[src/rtl/cordic_job_responder.sv]
// Responder side of the level start/done job handshake in front of an iterative CORDIC core.
// Latches one job, launches the core, captures its result or a timeout, and holds done until start drops.
module cordic_job_responder #(
    parameter int W       = 64,
    parameter int TMO_PAD = 4
) (
    input  logic         clk,
    input  logic         rst_n,
    input  logic [W-1:0] A,
    input  logic [W-1:0] Xin,
    input  logic [W-1:0] Yin,
    input  logic [5:0]   dur,
    input  logic [2:0]   mode,
    input  logic         start,
    output logic [W-1:0] X,
    output logic [W-1:0] Y,
    output logic [W-1:0] zcal,
    output logic         done,
    output logic         err,
    output logic [5:0]   cycles,
    output logic [W-1:0] core_a,
    output logic [W-1:0] core_x,
    output logic [W-1:0] core_y,
    output logic [2:0]   core_mode,
    output logic [5:0]   core_dur,
    output logic         core_go,
    output logic         core_abort,
    input  logic [W-1:0] core_rx,
    input  logic [W-1:0] core_ry,
    input  logic [W-1:0] core_rz,
    input  logic         core_valid
);

    typedef enum logic [2:0] {
        S_IDLE,
        S_LAUNCH,
        S_WAIT,
        S_CHECK,
        S_DONE
    } state_t;

    state_t         state_reg, state_next;
    logic [6:0]     cnt_reg, cnt_next;
    logic [W-1:0]   x_reg, x_next, y_reg, y_next, z_reg, z_next;
    logic           err_reg, err_next;
    logic [5:0]     cycles_reg, cycles_next;
    logic [W-1:0]   core_a_reg, core_a_next, core_x_reg, core_x_next, core_y_reg, core_y_next;
    logic [2:0]     core_mode_reg, core_mode_next;
    logic [5:0]     core_dur_reg, core_dur_next;
    logic           core_go_reg, core_go_next;
    logic           core_abort_reg, core_abort_next;

    // The wait counter runs 7 bits wide so dur+TMO_PAD (up to 67) is always reachable;
    // only the reported cycle count saturates at 63.
    logic [6:0]     cnt_inc;
    logic [6:0]     tmo_limit;
    logic [5:0]     cnt_sat;

    assign cnt_inc   = (cnt_reg == 7'h7f) ? cnt_reg : cnt_reg + 7'd1;
    assign tmo_limit = {1'b0, core_dur_reg} + 7'(TMO_PAD);
    assign cnt_sat   = (cnt_inc > 7'd63) ? 6'd63 : cnt_inc[5:0];

    always_comb begin
        state_next      = state_reg;
        cnt_next        = cnt_reg;
        x_next          = x_reg;
        y_next          = y_reg;
        z_next          = z_reg;
        err_next        = err_reg;
        cycles_next     = cycles_reg;
        core_a_next     = core_a_reg;
        core_x_next     = core_x_reg;
        core_y_next     = core_y_reg;
        core_mode_next  = core_mode_reg;
        core_dur_next   = core_dur_reg;
        core_go_next    = 1'b0;
        core_abort_next = 1'b0;

        case (state_reg)
            S_IDLE: begin
                if (start) begin
                    core_a_next    = A;
                    core_x_next    = Xin;
                    core_y_next    = Yin;
                    core_mode_next = mode;
                    core_dur_next  = dur;
                    cnt_next       = '0;
                    state_next     = (mode > 3'd5) ? S_CHECK : S_LAUNCH;
                end
            end
            S_LAUNCH: begin
                if (!start) begin
                    core_abort_next = 1'b1;
                    state_next      = S_IDLE;
                end else begin
                    core_go_next = 1'b1;
                    state_next   = S_WAIT;
                end
            end
            S_WAIT: begin
                if (!start) begin
                    core_abort_next = 1'b1;
                    state_next      = S_IDLE;
                end else begin
                    cnt_next = cnt_inc;
                    // A result arriving on the timeout cycle still counts as success.
                    if (core_valid) begin
                        x_next      = core_rx;
                        y_next      = core_ry;
                        z_next      = core_rz;
                        err_next    = 1'b0;
                        cycles_next = cnt_sat;
                        state_next  = S_DONE;
                    end else if (cnt_inc == tmo_limit) begin
                        x_next          = '0;
                        y_next          = '0;
                        z_next          = '0;
                        err_next        = 1'b1;
                        cycles_next     = cnt_sat;
                        core_abort_next = 1'b1;
                        state_next      = S_DONE;
                    end
                end
            end
            S_CHECK: begin
                x_next      = '0;
                y_next      = '0;
                z_next      = '0;
                err_next    = 1'b1;
                cycles_next = '0;
                state_next  = S_DONE;
            end
            S_DONE: begin
                if (!start) begin
                    state_next = S_IDLE;
                end
            end
            default: state_next = S_IDLE;
        endcase
    end

    always_ff @(posedge clk or negedge rst_n) begin
        if (!rst_n) begin
            state_reg      <= S_IDLE;
            cnt_reg        <= '0;
            x_reg          <= '0;
            y_reg          <= '0;
            z_reg          <= '0;
            err_reg        <= 1'b0;
            cycles_reg     <= '0;
            core_a_reg     <= '0;
            core_x_reg     <= '0;
            core_y_reg     <= '0;
            core_mode_reg  <= '0;
            core_dur_reg   <= '0;
            core_go_reg    <= 1'b0;
            core_abort_reg <= 1'b0;
        end else begin
            state_reg      <= state_next;
            cnt_reg        <= cnt_next;
            x_reg          <= x_next;
            y_reg          <= y_next;
            z_reg          <= z_next;
            err_reg        <= err_next;
            cycles_reg     <= cycles_next;
            core_a_reg     <= core_a_next;
            core_x_reg     <= core_x_next;
            core_y_reg     <= core_y_next;
            core_mode_reg  <= core_mode_next;
            core_dur_reg   <= core_dur_next;
            core_go_reg    <= core_go_next;
            core_abort_reg <= core_abort_next;
        end
    end

    assign X          = x_reg;
    assign Y          = y_reg;
    assign zcal       = z_reg;
    assign err        = err_reg;
    assign cycles     = cycles_reg;
    assign done       = (state_reg == S_DONE);
    assign core_a     = core_a_reg;
    assign core_x     = core_x_reg;
    assign core_y     = core_y_reg;
    assign core_mode  = core_mode_reg;
    assign core_dur   = core_dur_reg;
    assign core_go    = core_go_reg;
    assign core_abort = core_abort_reg;

endmodule

[config.mk]
export PLATFORM = ihp-sg13g2
export DESIGN_NAME = cordic_job_responder
export DESIGN_NICKNAME = d
export VERILOG_FILES = /design/src/rtl/cordic_job_responder.sv
export SDC_FILE = /design/constraint.sdc
export NUM_CORES = 1
export LEC_CHECK = 0
export BUFFER_PORTS_ARGS = -buffer_cell sg13g2_buf_2
export CAP_MARGIN = 20
export CORE_ASPECT_RATIO = 0.9
export CORE_MARGIN = 25
export CORE_UTILIZATION = 49
export DETAILED_ROUTE_END_ITERATION = 8
export PLACE_DENSITY = 0.83
export REMOVE_ABC_BUFFERS = 1
export SKIP_LAST_GASP = 1
export SYNTH_ARGS = -nofsm -noshare
export SYNTH_HDL_FRONTEND = slang
export SYNTH_SLANG_ARGS = --single-unit
export TNS_END_PERCENT = 1
[constraint.sdc]
create_clock -name clk -period 2.15 [get_ports clk]
set_input_delay 0.645 -clock clk [delete_from_list [all_inputs] [get_ports clk]]
set_output_delay 0.645 -clock clk [all_outputs]
set_load 0.01 [all_outputs]
==> results of run 1 <==
cells in the final DEF, fill, tap and decap left out:
| cell type | instances |
|---|---|
| a21o_1 | 193 |
| a21oi_1 | 17 |
| a221oi_1 | 3 |
| a22oi_1 | 6 |
| and2_1 | 196 |
| and3_1 | 2 |
| and3_2 | 1 |
| and4_1 | 1 |
| buf_1 | 155 |
| buf_16 | 56 |
| buf_2 | 834 |
| buf_4 | 3 |
| buf_8 | 35 |
| dfrbpq_1 | 412 |
| inv_1 | 9 |
| inv_4 | 1 |
| mux2_1 | 206 |
| nand2_1 | 12 |
| nand2_2 | 2 |
| nand2b_1 | 7 |
| nand3_1 | 8 |
| nand4_1 | 2 |
| nor2_1 | 11 |
| nor2b_1 | 3 |
| nor3_1 | 9 |
| nor4_1 | 2 |
| o21ai_1 | 11 |
| or2_1 | 2 |
| xnor2_1 | 5 |
| xor2_1 | 4 |
final cells by class:
cell class | count | area (um2) | share of cell area, %
Clock buffer | 65 | 2752 | 6.656
Clock inverter | 1 | 10.89 | 0.02633
Inverter | 9 | 48.99 | 0.1185
Multi-Input combinational cell | 703 | 9009 | 21.78
Sequential cell | 412 | 20180 | 48.81
Timing Repair Buffer | 1018 | 9348 | 22.61
how the worst min path moves through the flow:
stage	end	from	slack [ps]	cells after the start
2_1_floorplan	core_abort	state_reg[2]	250	1
3_3_place_gp	core_abort	state_reg[2]	270	1
3_5_place_dp	core_abort	state_reg[2]	270	1
4_1_cts	core_abort	state_reg[2]	280	1
5_1_grt	core_abort	state_reg[2]	300	1
6_report	core_abort	state_reg[2]	280	1
metal layers:
layer,share of wire (%),vias to the layer above,global-route usage [%]
Metal5,0.25,-,0.1106
Metal4,2.4,8,0.7010
Metal3,50,280,23.29
Metal1,-,6494,-
Metal2,47,6465,28.38
power by group:
group	total, W	internal (W)	switching, W
Combinational	0.00747	0.00394	0.00354
Sequential	0.0161	0.0148	0.00128
Clock	0.00626	0.00407	0.00220
Total	0.0298	0.0228	0.00701
cells by family after synthesis:
family / after synthesis
mux: 206
buf+inv: 92
simple gates: 258
compound gates: 230
flops: 412
xor+xnor: 9
stage by stage:
stage,setup slack (ps),std cells,hold slack (ps),total power (W),TNS [ps]
after global routing,45.01,2208,304.2,0.03068,0
after CTS,173.9,2208,278.2,0.02974,0
after detailed placement,105.0,2142,269.9,0.02345,0
after global placement,243.8,2141,270.4,0.02319,0
after floorplan,-3748,1124,247.0,0.01989,-1199730
final,158.4,2208,281.7,0.02979,0
synthesized netlist by cell type, types with 7 or more instances:
master,instances,area share (%)
a21o_1,193,8.1
a21oi_1,17,0.51
and2_1,196,5.8
buf_1,49,1.2
buf_8,26,2.0
dfrbpq_1,412,66
inv_1,9,0.16
mux2_1,206,12
nand2_1,12,0.29
nand2b_1,7,0.21
nand3_1,8,0.24
nor2_1,11,0.26
nor3_1,9,0.27
o21ai_1,11,0.33
==> flow_summary.yaml, run 1 <==
detailed_routing:
  antenna_left: 0
  drc: 0
  vias: 13250
  drtPass1Iterations: 5
  wl_per_cell_um: 42.42
  wl_metal2_um: 44370
  drt_first_iter_violations: 865
  dr_wl_metal3_um: 46810
  drt-total-wl_um: 93660
  routed_via_density: 6.000
  route.metal4.wl_um: 2245
run_status:
  status: "complete, no violations"
grt:
  antenna_found_initial: 0
  grt_pass1_wl_um: 126600
  grt_pass1_vias: 14010
  gr-total-overflow: 0
  grt_start_max_net_pins: 9
  grt_usage_pct: 13.00
sta:
  setup_viol: 0
  fmax_ghz: 0.5021
  rsz0062_at_grt: "false"
  drv_fanout: 0
  skew_ps: 9.014
  worst-slew-pin-transition_ps: 253.9
  hold_viol_final: 0
  finalCritPeriodShare_pct: 92.63
  layout_min_cycle_time_ps: 1992
  slew_violations: 0
  maxSlewHeadroom_pct: 89.87
run:
  maxCapViolations: 0
place:
  gp_congestion: 0.6994
  place_hpwl_um: 77780
  io_buffers: 799
  place_area_mm2: 0.03859
setup_path:
  ff2ff_setup_slack_ps: 160
  r2r-end: "zcal[41]"
  cpMaxStageDelayCell: "and4_1"
  path_class: "flip-flop to flip-flop"
  startpoint_type: "flip-flop"
  worstSetupEndpointType: "flip-flop"
  required_ps: 2370
  cpLargestDelayFamily: "compound AO/OA/AOI/OAI gates"
  timing.critical_path.from: "cnt_reg[2]"
  critPathArrivalTime_ps: 2210
  critPathMaxFanout: 8
  path_depth: 11
  reg2reg_depth: 11
  r2r-start: "cnt_reg[2]"
  setup.worst_path.end: "zcal[41]"
  slowest_delay_ps: 300
  path_cells: "and4_1 > a21o_1 > a22oi_1 > nor3_1 > nor3_1 > and3_2 > o21ai_1 > buf_8 > buf_8 > buf_1 > a21o_1"
  crit_buf_inv: 3
logic_synthesis:
  synth.avg_cell_area_um2: 25.22
  ys_warn_count: 1
  synth-compound-area-share_pct: 9.243
  ys.flop_type: "dfrbpq_1"
  synth.area.mux_share_pct: 12.28
  synthXorXnorAreaFrac_pct: 0.4291
  ys_seq_elements: 412
  ys_types: 29
  synth_comb_area_leader: "multiplexers"
  synth_cells: 1207
  yosys.area_share.simple_pct: 7.641
  ys_seq_area_share_pct: 66.30
  syn_area_mm2: 0.03044
floorplanning:
  initial_core_util_pct: 49.57
  fp-row-count: 62
  coreArea_mm2: 0.06142
  die_x_um: 312.7
  die_area_mm2: 0.08959
  ios: 800
  tapCellCount: 0
  die_h_um: 286.5
power:
  leakage_nw: 1645
  power_density_mw_per_mm2: 720.5
  ir_drop_mv: 6.958
cts:
  numCtsBuffers: 61
  cts-root-buf: "buf_8"
  insertion_delay_ps: 340
  htreeDepth: 3
  ctsResizeCount: 0
  cts_setup_buffers: 0
  cts.sinks: 412
  clockBufferDepth: 3
  clkTransAtPathRegs_ps: 30
  cts_tree: "done"
  holdBufCountCts: 0
cells_and_area:
  nFillCells: 2587
  fin_nets: 2602
  fin_util_pct: 67.33
  drive_above_1_share_pct: 42.21
  syn_to_final_growth_pct: 35.83
  n_antenna_cell: 0
  final_area_mm2: 0.04135
worst_hold_path:
  min_path_type: "flip-flop to flip-flop"
Note: power is estimated with default switching activity, not from simulation.
==> run 2: changes to the inputs <==
Settings changed: CAP_MARGIN 20 to not set.
Clock period 2.15 ns to 2.1 ns, I/O delays scaled along.
==> run 2 against run 1 <==
- flip-flop and latch count is the same
- count of clock-buffer cells in the layout is the same
- power grew 2.0%
- worst setup slack lost 64 ps
- fmax shrank 0.69%
- cell area shrank 0.26%
- die area is the same
- hold slack gained 24 ps
- first-iteration DRC count grew 9.1%
- sequential share of layout area grew 0.13 points
- combinational power grew 1%
- sequential power is essentially flat
==> flow_summary.yaml, run 2 (synthesized netlist as in run 1, its figures left out) <==
run_status:
  status: "complete, no violations"
cells_and_area:
  syn_to_final_growth_pct: 35.48
  fin_util_pct: 67.15
  fin_nets: 2601
  drive_above_1_share_pct: 42.00
  final_area_mm2: 0.04124
  final_cell_mix: "buf_2 (832), dfrbpq_1 (412), mux2_1 (206), and2_1 (195), a21o_1 (193)"
  n_antenna_cell: 0
  final_common_cell: "buf_2"
  final_cells: 2207
sta:
  setup_viol: 0
  worst-slew-pin-transition_ps: 239.5
  skew_ps: 9.858
  hold_viol_final: 0
  maxSlewHeadroom_pct: 90.45
  layout_min_cycle_time_ps: 2006
  fin_ws_ps: 94.49
  finalCritPeriodShare_pct: 95.50
  rsz0062_at_grt: "true"
  fmax_ghz: 0.4986
  slew_violations: 0
  drv_fanout: 0
floorplanning:
  initial_core_util_pct: 49.57
  tapCellCount: 0
  die_area_mm2: 0.08959
  coreArea_mm2: 0.06142
  die_x_um: 312.7
  fp-row-count: 62
  ios: 800
  die_h_um: 286.5
detailed_routing:
  antenna_left: 0
  drc: 0
  dr_wl_metal3_um: 46780
  drtPass1Iterations: 4
  vias: 13100
  wl_per_cell_um: 42.05
  top_layer: "Metal5"
  drt_first_iter_violations: 944
  drt-total-wl_um: 92790
  route.metal4.wl_um: 2622
  routed_via_density: 5.937
  wl_metal2_um: 42960
cts:
  clkTransAtPathRegs_ps: 30
  numCtsBuffers: 61
  cts.sinks: 412
  clockBufferDepth: 3
  cts_tree: "done"
  cts-root-buf: "buf_8"
  insertion_delay_ps: 340
  htreeDepth: 3
place:
  place_hpwl_um: 78200
  io_buffers: 799
  gp_congestion: 0.7083
  placed_cells: 2130
  place_area_mm2: 0.03839
  place_ws_ps: -18.68
power:
  power_density_mw_per_mm2: 736.5
  ir_drop_mv: 8.939
  internal_power_w: 0.02327
  p_comb_share_pct: 24.9
  clkPwrFrac_pct: 21.1
  leakage_nw: 1651
  p_seq_share_pct: 54.1
  power.total_w: 0.03038
  netSwitchingPower_w: 0.007101
  sw_frac_of_total_pct: 23.38
setup_path:
  cpMaxStageDelayCell: "and4_2"
  path_common_cell: "buf_1"
  critPathArrivalTime_ps: 2220
  worstSetupEndpointType: "flip-flop"
  startpoint_type: "flip-flop"
  path_class: "flip-flop to flip-flop"
  critPathMaxFanout: 8
  required_ps: 2320
  slowest_delay_ps: 260
  path_cells: "and4_2 > buf_1 > a22oi_1 > a22oi_1 > or2_1 > nand3_1 > and3_2 > o21ai_1 > buf_8 > buf_1 > buf_8 > buf_1 > a21o_1"
  crit_buf_inv: 5
  cpLargestDelayFamily: "buffers and inverters"
grt:
  gr-total-overflow: 0
  antenna_found_initial: 0
  grt_pass1_vias: 13950
  grt_start_max_net_pins: 9
  grt_usage_pct: 12.87
  grt_pass1_wl_um: 125500
run:
  maxCapViolations: 0
worst_hold_path:
  min_path_type: "flip-flop to flip-flop"
[run 2: worst paths after layout]
path / start / end / slack [ps] / cells past startpoint
min: X[26] / X[26] / 310 / 1
max in group asynchronous: rst_n / zcal[20] / 840 / 4
max reg2reg: cnt_reg[1] / X[13] / 90 / 13
max: cnt_reg[1] / X[13] / 90 / 13
min in group asynchronous: rst_n / X[60] / 600 / 1
min reg2reg: X[26] / X[26] / 310 / 1
[run 2: layout make-up]
class,count,area [um2]
Clock inverter,1,10.89
Timing Repair Buffer,1017,9237
Fill cell,2595,20180
Multi-Input combinational cell,703,9012
Sequential cell,412,20180
Clock buffer,65,2752
Inverter,9,48.99
[run 2: timing repair]
item	CTS	global route
hold buffers	0	0
pin swaps	2	3
cloned	0	0
setup buffers	3	8
endpoints found under the setup margin	2	32
endpoints found under the hold margin	0	0
gates resized for setup	1	4
[run 2: metrics by stage]
| step | TNS (ps) | hold WS (ps) |
|---|---|---|
| floorplan | -1216760 | 247.0 |
| global placement | 0 | 273.0 |
| detailed placement | -35.73 | 288.5 |
| CTS | 0 | 308.0 |
| global route | -592.5 | 314.2 |
| finish | 0 | 305.7 |
[run 2: power by group through the flow]
stage          Clock, W  Sequential, W  Combinational, W
4_1_cts         0.00640         0.0164           0.00754
2_1_floorplan         0         0.0168           0.00360
3_3_place_gp          0         0.0163           0.00734
5_1_grt         0.00667         0.0166           0.00801
3_5_place_dp          0         0.0164           0.00752
6_report        0.00640         0.0164           0.00755
[run 2: layer usage]
layer | vias to the layer above | track usage, %
Metal1 | 6472 | -
Metal2 | 6283 | 27.96
Metal3 | 330 | 23.23
Metal4 | 17 | 0.5138
Metal5 | - | 0.2060
==> run 3: changes to the inputs <==
Settings changed: MAX_ROUTING_LAYER set to Metal4.
==> run 3 against run 2 <==
- hold slack lost 5.5 ps
- power is essentially flat
- wire length is essentially flat
- fmax is essentially flat
- combinational power is essentially flat
- clock skew shrank 2.3 ps
- core utilization is essentially flat
- clock power is essentially flat
- critical endpoint unchanged
- largest cell class unchanged
- highest routed layer is now Metal4
==> flow_summary.yaml, run 3 (synthesized netlist as in run 1, its figures left out) <==
run_status:
  status: "complete, no violations"
setup_path:
  critPathMaxFanout: 8
  startpoint_type: "flip-flop"
  path_class: "flip-flop to flip-flop"
  critPathArrivalTime_ps: 2220
  worstSetupEndpointType: "flip-flop"
  required_ps: 2320
cells_and_area:
  syn_to_final_growth_pct: 35.45
  drive_above_1_share_pct: 41.98
  multi_input_area_mm2: 0.009012
  n_antenna_cell: 0
  fin_nets: 2600
  final_area_mm2: 0.04124
  nFillCells: 2594
  fin_util_pct: 67.14
  final_cell_mix: "buf_2 (831), dfrbpq_1 (412), mux2_1 (206), and2_1 (195), a21o_1 (193)"
  final_common_cell: "buf_2"
  seq_area_mm2: 0.02018
floorplanning:
  tapCellCount: 0
  ios: 800
  fp-row-count: 62
  initial_core_util_pct: 49.57
  die_h_um: 286.5
  coreArea_mm2: 0.06142
  die_area_mm2: 0.08959
  die_x_um: 312.7
detailed_routing:
  vias: 13180
  wl_per_cell_um: 42.09
  drc: 0
  antenna_left: 0
  drt_first_iter_violations: 913
  routed_via_density: 5.974
  drt-total-wl_um: 92860
  drtPass1Iterations: 5
cts:
  clockBufferDepth: 3
  cts.sinks: 412
  insertion_delay_ps: 340
  cts-root-buf: "buf_8"
  holdBufCountCts: 0
  htreeDepth: 3
  numCtsBuffers: 61
  cts_tree: "done"
  clkTransAtPathRegs_ps: 30
sta:
  layout_min_cycle_time_ps: 2007
  setup_viol: 0
  skew_ps: 7.578
  rsz0062_at_grt: "true"
  maxSlewHeadroom_pct: 90.02
  fmax_ghz: 0.4982
  finalCritPeriodShare_pct: 95.58
  slew_violations: 0
  drv_fanout: 0
  hold_viol_final: 0
  worst-slew-pin-transition_ps: 250.2
run:
  maxCapViolations: 0
power:
  ir_drop_mv: 8.781
  leakage_nw: 1652
  p_comb_share_pct: 24.8
  p_seq_share_pct: 54.1
  power.total_w: 0.03036
  clkPwrFrac_pct: 21.1
  sw_frac_of_total_pct: 23.34
  internal_power_w: 0.02327
  netSwitchingPower_w: 0.007085
  power_density_mw_per_mm2: 736.2
grt:
  grt_start_max_net_pins: 9
  grt_usage_pct: 17.83
  gr-total-overflow: 0
  grt_pass1_vias: 14020
  grt_pass1_wl_um: 126700
  antenna_found_initial: 0
place:
  place_hpwl_um: 78200
  gp_congestion: 0.9010
  io_buffers: 799
  place_area_mm2: 0.03839
worst_hold_path:
  min_path_type: "flip-flop to flip-flop"
## run 3: cell types whose count changed in the layout (fill, tap and decap cells not counted)
cell | before | now
buf_2 | 832 | 831
## run 3: power groups by stage
stage	sequential, W	clock (W)	combinational [W]
finish	0.0164	0.00640	0.00754
global route	0.0166	0.00668	0.00801
CTS	0.0164	0.00640	0.00754
detailed placement	0.0164	0	0.00752
global placement	0.0163	0	0.00734
floorplan	0.0168	0	0.00360
## run 3: metal layers
metal | GRT usage (%) | vias to the layer above | wire length [um]
Metal1 | - | 6475 | -
Metal2 | 28.36 | 6394 | 43150
Metal5 | - | - | 0
Metal4 | 0.2065 | 0 | 2430
Metal3 | 23.40 | 310 | 47270
## run 3: worst paths after layout
| check | from | end | slack (ps) | cells after the start |
|---|---|---|---|---|
| min in group asynchronous | rst_n | X[60] | 600 | 1 |
| min | state_reg[2] | core_abort | 300 | 1 |
| max reg2reg | cnt_reg[1] | X[13] | 90 | 13 |
| min reg2reg | state_reg[2] | core_abort | 300 | 1 |
| max | cnt_reg[1] | X[13] | 90 | 13 |
| max in group asynchronous | rst_n | zcal[20] | 840 | 4 |
## run 3: layout make-up
class	instances	share of cell area [%]
flip-flops and latches	412	48.95
repair buffers	1016	22.38
multi-input cells	703	21.86
clock buffers	65	6.675
inverters	9	0.1188
clock inverters	1	0.02640
## run 3: worst max-delay path: stages (launching register included)
cell,delay [ps]
dfrbpq_1,240
and4_2,250
buf_1,130
a22oi_1,80
a22oi_1,100
or2_1,100
nand3_1,70
and3_2,110
o21ai_1,160
buf_8,140
buf_1,100
buf_8,90
buf_1,160
a21o_1,150
## run 3: through the flow
stage	setup TNS, ps	hold slack, ps	instances	worst slack (ps)
floorplan	-1216760	247.0	1124	-3798
global route	-550.0	314.2	2206	-47.76
CTS	0	308.0	2199	57.75
detailed placement	-35.73	288.5	2130	-18.68
global placement	0	273.0	2127	164.8
finish	0	300.1	2206	92.79
## run 3: repair_timing
action | 4_1_cts | 5_1_grt
pin swaps | 2 | 3
setup buffers | 3 | 7
endpoints found under the setup margin | 2 | 32
resized for setup | 1 | 4
